===== src/rtl/multi_clock_divider.sv =====
`default_nettype none
// +----------------------------------------------------------------------------+
// | Module      : multi_clock_divider                                          |
// | Description : Multi-channel runtime-programmable clock/tick generator.     |
// |               Each channel divides clk by a written divisor and emits      |
// |               either a 50% square wave (toggle) or a one-cycle strobe      |
// |               (pulse), plus a terminal-count tick in both modes.           |
// | Revision    : 1.0 - initial release                                        |
// +----------------------------------------------------------------------------+
module multi_clock_divider #(
  parameter int  NUM_CH      = 4,
  parameter int  CNT_W       = 30,
  parameter int  DEFAULT_DIV = 1,
  localparam int CH_W        = (NUM_CH > 1) ? $clog2(NUM_CH) : 1
) (
  input  logic              clk,
  input  logic              rst_n,
  input  logic [NUM_CH-1:0] en,
  input  logic [NUM_CH-1:0] mode,
  input  logic              div_wr,
  input  logic [CH_W-1:0]   div_ch,
  input  logic [CNT_W-1:0]  div_val,
  output logic [NUM_CH-1:0] sclk,
  output logic [NUM_CH-1:0] tick,
  output logic              div_err
);

  localparam logic [CNT_W-1:0] c_DEFAULT = CNT_W'(DEFAULT_DIV);
  localparam logic [CNT_W-1:0] c_ONE     = CNT_W'(1);
  localparam logic [CH_W:0]    c_NUM_CH  = (CH_W + 1)'(NUM_CH);

  logic w_wr_ok;
  logic r_div_err;

  // A write is honoured only for a non-zero divisor aimed at an existing channel.
  assign w_wr_ok = div_wr && (div_val != '0) && ({1'b0, div_ch} < c_NUM_CH);
  assign div_err = r_div_err;

  // Flag every rejected write for exactly one cycle.
  always_ff @(posedge clk or negedge rst_n) begin
    if (!rst_n) begin
      r_div_err <= 1'b0;
    end else begin
      r_div_err <= div_wr && !w_wr_ok;
    end
  end

  for (genvar i = 0; i < NUM_CH; i++) begin : g_ch
    logic [CNT_W-1:0] r_count;
    logic [CNT_W-1:0] r_div_act;
    logic [CNT_W-1:0] r_div_shd;
    logic             r_sclk;
    logic             r_tick;
    logic             w_hit;
    logic             w_term;
    logic [CNT_W-1:0] w_next_div;

    assign w_hit      = w_wr_ok && (div_ch == CH_W'(i));
    // A write landing on a reload point goes straight into the active divisor.
    assign w_next_div = w_hit ? div_val : r_div_shd;
    assign w_term     = (r_count == (r_div_act - c_ONE));

    assign sclk[i] = r_sclk;
    assign tick[i] = r_tick;

    // Shadow divisor: holds the most recent accepted write for this channel.
    always_ff @(posedge clk or negedge rst_n) begin
      if (!rst_n) begin
        r_div_shd <= c_DEFAULT;
      end else if (w_hit) begin
        r_div_shd <= div_val;
      end
    end

    // Counter, outputs and active divisor; the divisor only reloads at period end.
    always_ff @(posedge clk or negedge rst_n) begin
      if (!rst_n) begin
        r_count   <= '0;
        r_div_act <= c_DEFAULT;
        r_sclk    <= 1'b0;
        r_tick    <= 1'b0;
      end else if (!en[i]) begin
        r_count   <= '0;
        r_div_act <= w_next_div;
        r_sclk    <= 1'b0;
        r_tick    <= 1'b0;
      end else if (w_term) begin
        r_count   <= '0;
        r_div_act <= w_next_div;
        r_tick    <= 1'b1;
        r_sclk    <= mode[i] ? 1'b1 : ~r_sclk;
      end else begin
        r_count <= r_count + c_ONE;
        r_tick  <= 1'b0;
        if (mode[i]) begin
          r_sclk <= 1'b0;
        end
      end
    end
  end : g_ch

endmodule
`default_nettype wire

===== config.mk =====
export PLATFORM = ihp-sg13g2
export DESIGN_NAME = multi_clock_divider
export DESIGN_NICKNAME = d
export VERILOG_FILES = /design/src/rtl/multi_clock_divider.sv
export SDC_FILE = /design/constraint.sdc
export NUM_CORES = 1
export LEC_CHECK = 0
export ABC_AREA = 1
export BUFFER_PORTS_ARGS = -buffer_cell sg13g2_buf_4
export CELL_PAD_IN_SITES_DETAIL_PLACEMENT = 0
export CELL_PAD_IN_SITES_GLOBAL_PLACEMENT = 1
export CORE_UTILIZATION = 30
export CTS_BUF_LIST = sg13g2_buf_8
export CTS_CLUSTER_DIAMETER = 40
export CTS_CLUSTER_SIZE = 7
export DETAILED_ROUTE_END_ITERATION = 16
export PLACE_DENSITY = 0.54
export SLEW_MARGIN = 20
export SYNTH_ARGS = -nofsm -noshare
export SYNTH_HDL_FRONTEND = slang
export SYNTH_SLANG_ARGS = --single-unit

===== constraint.sdc =====
create_clock -name clk -period 3.1 [get_ports clk]
set_input_delay 0.31 -clock clk [delete_from_list [all_inputs] [get_ports clk]]
set_output_delay 0.31 -clock clk [all_outputs]
set_load 0.02 [all_outputs]

==> impl_summary.log, run 1 <==
INFO  metric p_leak = 4.929 uW
INFO  metric num-fill-cells = 7634
INFO  metric worstRegToRegCells = 27
INFO  metric dominantRegCellSynth = dfrbpq_1
INFO  metric slew_hr = 71.33%
INFO  metric core_area = 117100 sq um
INFO  metric worstHoldPathCells = 2
INFO  metric initial_utilization = 30.42%
INFO  metric fin_hold_ws = 0.08972 ns
INFO  metric r2r_setup_slack = 0.02 ns
INFO  metric cts.path.max_buffers = 3
INFO  metric setup_viol = 0
INFO  metric synth_fp_nets = 2345
INFO  metric clock_pin_slew_on_the_worst_setup_and_hold_paths = 0.03 ns
INFO  metric fin_skew = 0.01494 ns
INFO  metric num_vias = 15040
INFO  metric drtAntennaViolNets = 0
INFO  metric regToRegStartpoint = g_ch[3].r_div_act[0]
INFO  metric tapCellCount = 0
INFO  metric synthMuxAreaShare = 0%
INFO  metric cells_taking_the_most_area_after_synthesis = dfrbpq_1 (51%), nand2_1 (11%), nand3_1 (5.2%)
INFO  metric rsz0062_at_grt = yes
INFO  metric synth.largest_area_cell = dfrbpq_1
INFO  metric wl_per_cell = 24.80 um
INFO  metric finalWirelength = 67300 um
INFO  metric hpwl = 51030 um
INFO  metric gpl.final_weighted_congestion = 0.4650
INFO  metric top_cells_by_instance_count_after_synthesis = nand2_1 (522), dfrbpq_1 (369), inv_1 (226)
INFO  metric critPathArrivalTime = 3.34 ns
INFO  metric synth_simple_gate_area_share = 31.41%
INFO  metric cellPowerDensity = 316.1 nW/um^2
INFO  metric synth_comb_area_leader = simple AND/OR/NAND/NOR gates
INFO  metric status = complete, but fails checks
INFO  metric nNetsFinal = 2687
INFO  metric post_route_cells_drive_above_1_share = 22.45%
INFO  metric synth-warning-count = 1
INFO  metric htreeDepth = 4
INFO  metric number_of_max_fanout_violations_in_the_final_report = 1
INFO  metric grt_pass1_vias = 15970
INFO  metric cts_tree = done
INFO  metric grt_pass1_wl = 104000 um
INFO  metric timing.max_cap.violations = 0
INFO  metric drt_iter0_markers = 494
INFO  metric timing.final.hold_violations = 0
INFO  metric yosys.cell_types.count = 28
INFO  metric worst_hold_startpoint = div_wr
INFO  metric final.min_clock_period = 3.081 ns
INFO  metric synthToLayoutAreaGrowth = 16.81%
INFO  metric element_type_at_the_critical_path_start = flip-flop
INFO  metric cts.root.buffer_cell = buf_8
INFO  metric placement.io_buffers = 51
INFO  metric maxClockFrequency = 324.5 MHz
INFO  metric worstSkewPairLatency = 0.38 ns
INFO  metric violations_in_the_final_reports = max-fanout violations
INFO  metric yosysTopAreaCellShare = 50.75%
INFO  metric endpoint_kind = flip-flop
INFO  metric post_synth_instance_area = 35620 sq um
INFO  metric cts_inserted_buffers = 110
INFO  metric grt_remaining_overflow = 0
INFO  metric grt_start_max_net_pins = 17
INFO  metric ff_latch_count_synth = 369
INFO  metric drt-pass1-iter-count = 4
INFO  metric chipHeight = 379.6 um
INFO  metric global_route.usage.total = 6.114%
INFO  metric drv_slew = 0
INFO  metric worstMarginPinSlew = 0.7190 ns
INFO  metric die_width = 379.6 um
INFO  metric finalCoreUtilization = 35.54%
INFO  metric critical_path.reg2reg.endpoint = g_ch[3].r_count[12]
INFO  metric synth_cells = 2302
INFO  metric hold-path-endpoint = div_err
INFO  metric die_area = 144100 sq um
INFO  metric synthXorXnorAreaFrac = 5.297%
INFO  metric per_cell_via_count_in_the_routed_design = 5.544
INFO  metric crit_fanout = 8
INFO  metric dpl_cell_area = 36610 sq um
INFO  metric postLayoutCellArea = 41610 sq um
INFO  metric synth_sequential_area_ratio = 50.75%
INFO  metric post_route_drc = 0
INFO  metric final_min_period_over_clock_period = 99.40%
INFO  metric post_synth.cell_area_avg = 15.47 sq um
INFO  metric clkSinkCount = 369
INFO  metric antenna_found_initial = 0
INFO  metric holdCritPathClass = primary input to flip-flop
INFO  metric yosysMostFrequentCell = nand2_1
INFO  metric ir_drop = 15.50 mV
INFO  metric row_count = 90
INFO  metric cts.hold.buffers_added = 0
INFO  metric n_antenna_cell = 0
INFO  metric synth_compound_area_share = 3.555%
INFO  metric worstSetupPathType = flip-flop to flip-flop
INFO  metric timing.critical_path.required = 3.36 ns
INFO  metric floorplan.io_pins = 52
-- critical path: stages (launching register included) --
cell	delay, ns
dfrbpq_2	0.20
inv_4	0.03
nor3_2	0.07
nand4_1	0.15
nor2_2	0.11
nand2b_2	0.07
nor2_2	0.08
nand3_1	0.13
nor3_2	0.10
nand4_1	0.18
nor2_2	0.11
nand4_1	0.16
nor2_2	0.12
nand3_1	0.16
nor2_2	0.10
nand4_1	0.10
buf_2	0.12
buf_1	0.07
xnor2_1	0.09
xnor2_1	0.11
nand3_1	0.20
nand2_2	0.08
buf_2	0.10
buf_8	0.09
buf_16	0.07
buf_16	0.07
buf_1	0.07
nor3_2	0.03
-- cell usage in the layout (no fill, tap or decap), types with 62 or more instances in the layout --
cell type	netlist	final
buf_1	74	225
buf_8	14	162
dfrbpq_1	369	356
inv_1	226	248
nand2_1	522	490
nand2_2	115	147
nand3_1	203	203
nor2_1	166	156
nor3_1	115	89
nor3_2	36	62
o21ai_1	127	127
xnor2_1	104	104
-- layout make-up --
type	count	area, sq um	share of cell area (%)
multi-input combinational	1563	14710	35.36
clock inverter	57	391.9	0.9419
timing repair buffer	369	4186	10.06
sequential	369	18100	43.50
inverter	231	1292	3.105
clock buffer	124	2925	7.029
-- layer usage --
| layer | global-route usage (%) | up-vias | routed length [um] |
|---|---|---|---|
| Metal5 | 0 | - | 0 |
| Metal4 | 0 | 0 | 358 |
| Metal3 | 10.49 | 49 | 31200 |
| Metal2 | 14.27 | 6663 | 35730 |
| Metal1 | - | 8330 | - |
-- sequential cells by signal (all words and copies together), names as in the netlist --
name,flops
div_err,1
g_ch.r_count,120
g_ch.r_div_act,120
g_ch.r_div_shd,120
g_ch.r_sclk,4
g_ch.r_tick,4
-- timing repair --
action / 4_1_cts / 5_1_grt
pin swaps: 1 / 63
setup buffers: 1 / 69
gates cloned: 0 / 0
gates resized for setup: 2 / 207
endpoints found under the setup margin: 3 / 247
-- power by group --
part           switching [uW]  internal (uW)  total [uW]
Clock                    1670           3000        4680
Sequential                211           7070        7280
Combinational             683            507        1190
-- through the flow --
step | total power [uW] | setup WS, ns | TNS (ns) | cells
detailed placement | 8452 | -0.1621 | -7.023 | 2465
finish | 13150 | 0.01861 | 0 | 2713
global placement | 8436 | -0.1732 | -8.297 | 2464
CTS | 13140 | 0.01874 | 0 | 2647
global route | 13650 | -0.2688 | -27.44 | 2713
floorplan | 8092 | 0.2253 | 0 | 2302
-- worst max-delay path by stage --
stage | from | endpoint | cells after the start
6_report | g_ch[3].r_div_act[0] | g_ch[3].r_count[12] | 27
5_1_grt | g_ch[1].r_div_act[0] | g_ch[1].r_div_act[7] | 28
4_1_cts | g_ch[0].r_count[0] | g_ch[0].r_count[29] | 35
3_5_place_dp | div_val[29] | g_ch[0].r_div_act[2] | 16
3_3_place_gp | div_val[29] | g_ch[0].r_div_act[2] | 16
2_1_floorplan | g_ch[1].r_div_act[1] | g_ch[1].r_div_act[0] | 28
-- kinds of logic (layout without fill, tap and decap cells) --
logic type             after synthesis  in the layout
AO/OA/AOI/OAI                      139            139
XOR/XNOR                           130            130
buffers and inverters              370            781
flip-flops                         369            369
AND/OR/NAND/NOR                   1294           1294
(Power assumes the default switching activity.)
==> run 2, diff against run 1 <==
--- a/config.mk
+++ b/config.mk
@@ -14,7 +14,7 @@
 export CTS_CLUSTER_DIAMETER = 40
 export CTS_CLUSTER_SIZE = 7
 export DETAILED_ROUTE_END_ITERATION = 16
-export PLACE_DENSITY = 0.54
+export PLACE_DENSITY_LB_ADDON = 0.1
 export SLEW_MARGIN = 20
 export SYNTH_ARGS = -nofsm -noshare
 export SYNTH_HDL_FRONTEND = slang
==> run 2 against run 1 <==
Net effect: the flow still finishes with violations (max-fanout violations); critical path depth grew 6; final area is 6.2% higher; sequential share of layout area is 2.6 points lower; via count fell by 0.64%; cell count grew 2.2%; largest cell class unchanged; largest power group unchanged; highest routed layer unchanged.
==> impl_summary.log, run 2 (synthesis gave the netlist of run 1 again) <==
INFO  metric status = complete, but fails checks
INFO  metric violations_in_the_final_reports = max-fanout violations
INFO  metric placement.io_buffers = 51
INFO  metric drt_iter0_markers = 430
INFO  metric grt_pass1_vias = 15730
INFO  metric detailedPlace.worstSlack = -0.1814 ns
INFO  metric gpl.final_weighted_congestion = 0.4740
INFO  metric clkSinkCount = 369
INFO  metric regs_by_ff_count = g_ch.r_count x120, g_ch.r_div_act x120, g_ch.r_div_shd x120
INFO  metric drv_slew = 0
INFO  metric setup_viol = 0
INFO  metric most_crowded_layer_after_global_routing = Metal2
INFO  metric cts.root.buffer_cell = buf_8
INFO  metric wl_per_cell = 24.83 um
INFO  metric maxClockFrequency = 337.5 MHz
INFO  metric timing.max_cap.violations = 0
INFO  metric finalCoreUtilization = 37.76%
INFO  metric tapCellCount = 0
INFO  metric final.min_clock_period = 2.963 ns
INFO  metric crit_fanout = 8
INFO  metric grt_pass1_wl = 105100 um
INFO  metric rsz0062_at_grt = yes
INFO  metric ir_drop = 8.377 mV
INFO  metric worstSkewPairLatency = 0.39 ns
INFO  metric num_vias = 14950
INFO  metric global_route.usage.metal2 = 14.77%
INFO  metric endpoint_kind = flip-flop
INFO  metric num-fill-cells = 7520
INFO  metric critPathArrivalTime = 3.23 ns
INFO  metric slew_hr = 69.23%
INFO  metric cts_inserted_buffers = 117
INFO  metric timing.critical_path.slowest_stage_cell = dfrbpq_2
INFO  metric timing.critical_path.from = g_ch[2].r_div_act[1]
INFO  metric fin_hold_ws = 0.08799 ns
INFO  metric drtAntennaViolNets = 0
INFO  metric antenna_found_initial = 0
INFO  metric clock_pin_slew_on_the_worst_setup_and_hold_paths = 0.03 ns
INFO  metric setup_ws = 0.1373 ns
INFO  metric element_type_at_the_critical_path_start = flip-flop
INFO  metric hpwl = 51370 um
INFO  metric global_route.usage.total = 6.195%
INFO  metric mostFrequentLayoutCell = nand2_1
INFO  metric cts.hold.buffers_added = 0
INFO  metric grt_start_max_net_pins = 17
INFO  metric final_cell_mix = nand2_1 (383), dfrbpq_1 (358), nand2_2 (254)
INFO  metric synthToLayoutAreaGrowth = 24.10%
INFO  metric r2r_setup_slack = 0.14 ns
INFO  metric die_area = 144100 sq um
INFO  metric number_of_max_fanout_violations_in_the_final_report = 1
INFO  metric worstRegToRegCells = 33
INFO  metric grt_remaining_overflow = 0
INFO  metric n_antenna_cell = 0
INFO  metric timing.final.hold_violations = 0
INFO  metric timing.critical_path.required = 3.36 ns
INFO  metric core_area = 117100 sq um
INFO  metric initial_utilization = 30.42%
INFO  metric post_route_cells_drive_above_1_share = 30.38%
INFO  metric gr-usage-metal4 = 0%
INFO  metric p_total = 13800 uW
INFO  metric post_route_drc = 0
INFO  metric regToRegStartpoint = g_ch[2].r_div_act[1]
INFO  metric critical-path-max-stage-delay = 0.19 ns
INFO  metric cts_tree = done
INFO  metric cts.path.max_buffers = 3
INFO  metric p_leak = 4.819 uW
INFO  metric worstMarginPinSlew = 0.7714 ns
INFO  metric cellPowerDensity = 312.3 nW/um^2
INFO  metric worstSetupPathType = flip-flop to flip-flop
INFO  metric holdCritPathClass = primary input to flip-flop
INFO  metric finalWirelength = 68830 um
INFO  metric per_cell_via_count_in_the_routed_design = 5.391
INFO  metric row_count = 90
INFO  metric nNetsFinal = 2731
INFO  metric setup.worst_path.end = g_ch[2].r_div_act[1]
INFO  metric critical_path.reg2reg.endpoint = g_ch[2].r_div_act[1]
INFO  metric floorplan.io_pins = 52
INFO  metric final_min_period_over_clock_period = 95.57%
INFO  metric chipHeight = 379.6 um
INFO  metric fin_skew = 0.01329 ns
INFO  metric setup_total_negative_slack = 0 ns
INFO  metric drt-pass1-iter-count = 4
INFO  metric die_width = 379.6 um
INFO  metric htreeDepth = 4
INFO  metric grt_util_metal3 = 10.37%
run 2: cell count changes in the layout (fill, tap and decap cells not counted), moves of 10 or more:
cell     delta
inv_2      +11
buf_1      +10
nand2_2   +107
nand2_1   -107
nor2_2     +10
buf_16     +25
buf_8      +23
nor2_1     -10
nor3_1     -58
nor3_2     +58
run 2: power breakdown:
group | switching [uW] | internal [uW]
Sequential | 200 | 7070
Clock | 1780 | 3430
Combinational | 728 | 586
run 2: stage by stage:
step	cells	cell area, sq um
after global placement	2470	36750
after global routing	2772	44210
after CTS	2673	40540
after detailed placement	2470	36750
final	2772	44210
after floorplan	2302	35620
run 2: worst max-delay path: cells and delay by family, from the launching register on:
kind                   cells  cell delay, ns
buffers and inverters      9            0.69
DFF                        1            0.19
and+or+nand+nor           24            1.98
run 2: repair_timing:
item	CTS	global route
pin swaps	0	94
gates resized for setup	2	440
setup buffers	0	104
endpoints found under the setup margin	2	241
run 2: worst min-delay path by stage:
stage	start	to	slack (ns)	cells after the start
after floorplan	g_ch[0].r_div_shd[0]	g_ch[0].r_div_shd[0]	0.27	2
after global placement	g_ch[3].r_div_shd[14]	g_ch[3].r_div_shd[14]	0.29	2
after detailed placement	g_ch[2].r_div_shd[4]	g_ch[2].r_div_shd[4]	0.29	2
after CTS	div_wr	div_err	0.02	2
after global routing	div_wr	div_err	0.001	2
final	div_wr	div_err	0.09	2
run 2: area by class of cell:
| class | count | area [sq um] | area share [%] |
|---|---|---|---|
| sequential | 369 | 18100 | 40.94 |
| multi-input combinational | 1563 | 15580 | 35.24 |
| timing repair buffer | 406 | 5461 | 12.35 |
| clock buffer | 142 | 3349 | 7.576 |
| inverter | 231 | 1285 | 2.906 |
| clock inverter | 61 | 435.5 | 0.9850 |
run 2: routing by layer:
metal / vias up / wire length (um)
Metal1: 8441 / -
Metal2: 6465 / 38120
Metal3: 39 / 30510
Metal4: 0 / 202
Metal5: - / 0
==> run 3, diff against run 2 <==
--- a/config.mk
+++ b/config.mk
@@ -14,6 +14,7 @@
 export CTS_CLUSTER_DIAMETER = 40
 export CTS_CLUSTER_SIZE = 7
 export DETAILED_ROUTE_END_ITERATION = 16
+export MAX_ROUTING_LAYER = Metal4
 export PLACE_DENSITY_LB_ADDON = 0.1
 export SLEW_MARGIN = 20
 export SYNTH_ARGS = -nofsm -noshare
==> run 3 against run 2 <==
Net effect: the flow still finishes with violations (max-fanout violations); sequential power barely moved; combinational power barely moved; sequential share of layout area grew 0.12 points; total power fell by 0.23%; fmax grew 0.99%; register-to-register slack improved by 0.03 ns; critical path depth down 1; wire length shrank 0.43%; cell count shrank 0.22%; largest cell class unchanged.
==> impl_summary.log, run 3 (synthesis gave the netlist of run 1 again) <==
INFO  metric buffer_and_inverter_count_on_the_worst_path = 9
INFO  metric cts_inserted_buffers = 117
INFO  metric cts.path.max_buffers = 3
INFO  metric final.min_clock_period = 2.934 ns
INFO  metric cts_tree = done
INFO  metric nNetsFinal = 2725
INFO  metric drt-pass1-iter-count = 4
INFO  metric timing.critical_path.required = 3.36 ns
INFO  metric num_vias = 14890
INFO  metric number_of_max_fanout_violations_in_the_final_report = 1
INFO  metric placement.io_buffers = 51
INFO  metric die_area = 144100 sq um
INFO  metric setup_viol = 0
INFO  metric tapCellCount = 0
INFO  metric worstSkewPairLatency = 0.39 ns
INFO  metric global_route.usage.metal2 = 14.75%
INFO  metric drtAntennaViolNets = 0
INFO  metric row_count = 90
INFO  metric slew_hr = 65.50%
INFO  metric n_antenna_cell = 0
INFO  metric wl_metal3 = 30420 um
INFO  metric final_cell_mix = nand2_1 (429), dfrbpq_1 (358), inv_1 (243)
INFO  metric clkSinkCount = 369
INFO  metric initial_utilization = 30.42%
INFO  metric post_route_drc = 0
INFO  metric cellPowerDensity = 312.5 nW/um^2
INFO  metric timing.max_cap.violations = 0
INFO  metric drv_slew = 0
INFO  metric grt_pass1_wl = 105200 um
INFO  metric global_route.usage.total = 8.523%
INFO  metric final_min_period_over_clock_period = 94.63%
INFO  metric num-fill-cells = 7521
INFO  metric detailedPlace.worstSlack = -0.1814 ns
INFO  metric grt_remaining_overflow = 0
INFO  metric rsz0062_at_grt = yes
INFO  metric detailroute.wirelength.metal4 = 328 um
INFO  metric setup_total_negative_slack = 0 ns
INFO  metric multi_input_comb_area = 15340 sq um
INFO  metric p_total = 13770 uW
INFO  metric critPathArrivalTime = 3.19 ns
INFO  metric violations_in_the_final_reports = max-fanout violations
INFO  metric hpwl = 51370 um
INFO  metric grt_start_max_net_pins = 17
INFO  metric gpl.final_weighted_congestion = 0.5878
INFO  metric finalCoreUtilization = 37.65%
INFO  metric element_type_at_the_critical_path_start = flip-flop
INFO  metric grt_util_metal3 = 10.37%
INFO  metric grt_pass1_vias = 15850
INFO  metric floorplan.io_pins = 52
INFO  metric die_width = 379.6 um
INFO  metric worstSetupPathType = flip-flop to flip-flop
INFO  metric worstMarginPinSlew = 0.8649 ns
INFO  metric timing.final.hold_violations = 0
INFO  metric status = complete, but fails checks
INFO  metric core_area = 117100 sq um
INFO  metric detail_route.wirelength.metal2 = 37780 um
INFO  metric regs_by_ff_count = g_ch.r_count x120, g_ch.r_div_act x120, g_ch.r_div_shd x120
INFO  metric ir_drop = 8.403 mV
INFO  metric cts.root.buffer_cell = buf_8
INFO  metric mostFrequentLayoutCell = nand2_1
INFO  metric per_cell_via_count_in_the_routed_design = 5.383
INFO  metric dpl_cell_area = 36750 sq um
INFO  metric synthToLayoutAreaGrowth = 23.74%
INFO  metric crit_fanout = 7
INFO  metric critical-path-max-stage-delay = 0.19 ns
INFO  metric clock_pin_slew_on_the_worst_setup_and_hold_paths = 0.03 ns
INFO  metric fin_skew = 0.01343 ns
INFO  metric antenna_found_initial = 0
INFO  metric most_crowded_layer_after_global_routing = Metal2
INFO  metric critical_path.most_common_cell = nand3_1
INFO  metric holdCritPathClass = primary input to flip-flop
INFO  metric setup_ws = 0.1663 ns
INFO  metric maxClockFrequency = 340.9 MHz
INFO  metric timing.critical_path.max_delay_family = simple AND/OR/NAND/NOR gates
INFO  metric chipHeight = 379.6 um
INFO  metric gr-usage-metal4 = 0%
INFO  metric post_route_cells_drive_above_1_share = 28.20%
INFO  metric htreeDepth = 4
INFO  metric postLayoutCellArea = 44080 sq um
INFO  metric finalWirelength = 68530 um
INFO  metric endpoint_kind = flip-flop
INFO  metric seq_area = 18100 sq um
INFO  metric wl_per_cell = 24.78 um
INFO  metric drt_iter0_markers = 444
INFO  metric timing.critical_path.slowest_stage_cell = dfrbpq_2
INFO  metric p_leak = 4.828 uW
==> run 3: changes by cell type in the layout (fill, tap and decap cells not counted), moves of 5 or more <==
cell / previous run / this run
nand2_2: 254 / 208
nor3_2: 120 / 113
nor2_2: 64 / 59
nor2_1: 146 / 151
nor3_1: 31 / 38
nand2_1: 383 / 429
buf_8: 185 / 190
buf_2: 36 / 30
==> run 3: worst paths after layout <==
check,cells after the start,endpoint,startpoint,slack [ns]
min,2,div_err,div_wr,0.09
max reg2reg,32,g_ch[2].r_div_act[10],g_ch[2].r_div_act[1],0.17
min in group asynchronous,1,g_ch[0].r_count[29],rst_n,0.15
max in group asynchronous,5,g_ch[2].r_div_shd[3],rst_n,1.95
max,32,g_ch[2].r_div_act[10],g_ch[2].r_div_act[1],0.17
min reg2reg,1,g_ch[3].r_count[0],g_ch[3].r_count[0],0.27
==> run 3: cell type report <==
cell class,instances,area share [%]
Multi-Input combinational cell,1563,34.80
Sequential cell,369,41.06
Inverter,231,2.910
Clock buffer,142,7.599
Clock inverter,61,0.9879
Timing Repair Buffer,400,12.65
==> run 3: metal layers <==
layer / part of all wire [%] / up-vias
Metal1: - / 8431
Metal3: 44 / 31
Metal5: 0 / -
Metal4: 0.48 / 0
Metal2: 55 / 6428
==> run 3: what timing repair did <==
item	4_1_cts	5_1_grt
setup endpoints to repair	2	241
gates resized for setup	2	396
pin swaps	0	110
cloned	0	0
hold buffers	0	0
setup buffers	0	94
==> run 3: through the flow <==
step | std cells | hold slack (ns)
after floorplan | 2302 | 0.2749
after global placement | 2470 | 0.2933
after detailed placement | 2470 | 0.2935
after CTS | 2673 | 0.01791
after global routing | 2766 | 0.009150
final | 2766 | 0.09058
==> run 3: report_power, final <==
part | internal (uW) | total (uW) | switching [uW]
logic | 572 | 1280 | 712
clock network | 3430 | 5220 | 1780
registers | 7070 | 7270 | 200
==> run 3: worst register-to-register path: cells and delay by family (launching register included) <==
family | cells | stage delay [ns]
and+or+nand+nor | 22 | 1.84
DFF | 1 | 0.19
buffers and inverters | 9 | 0.70
xor gates and xnor gates | 1 | 0.07
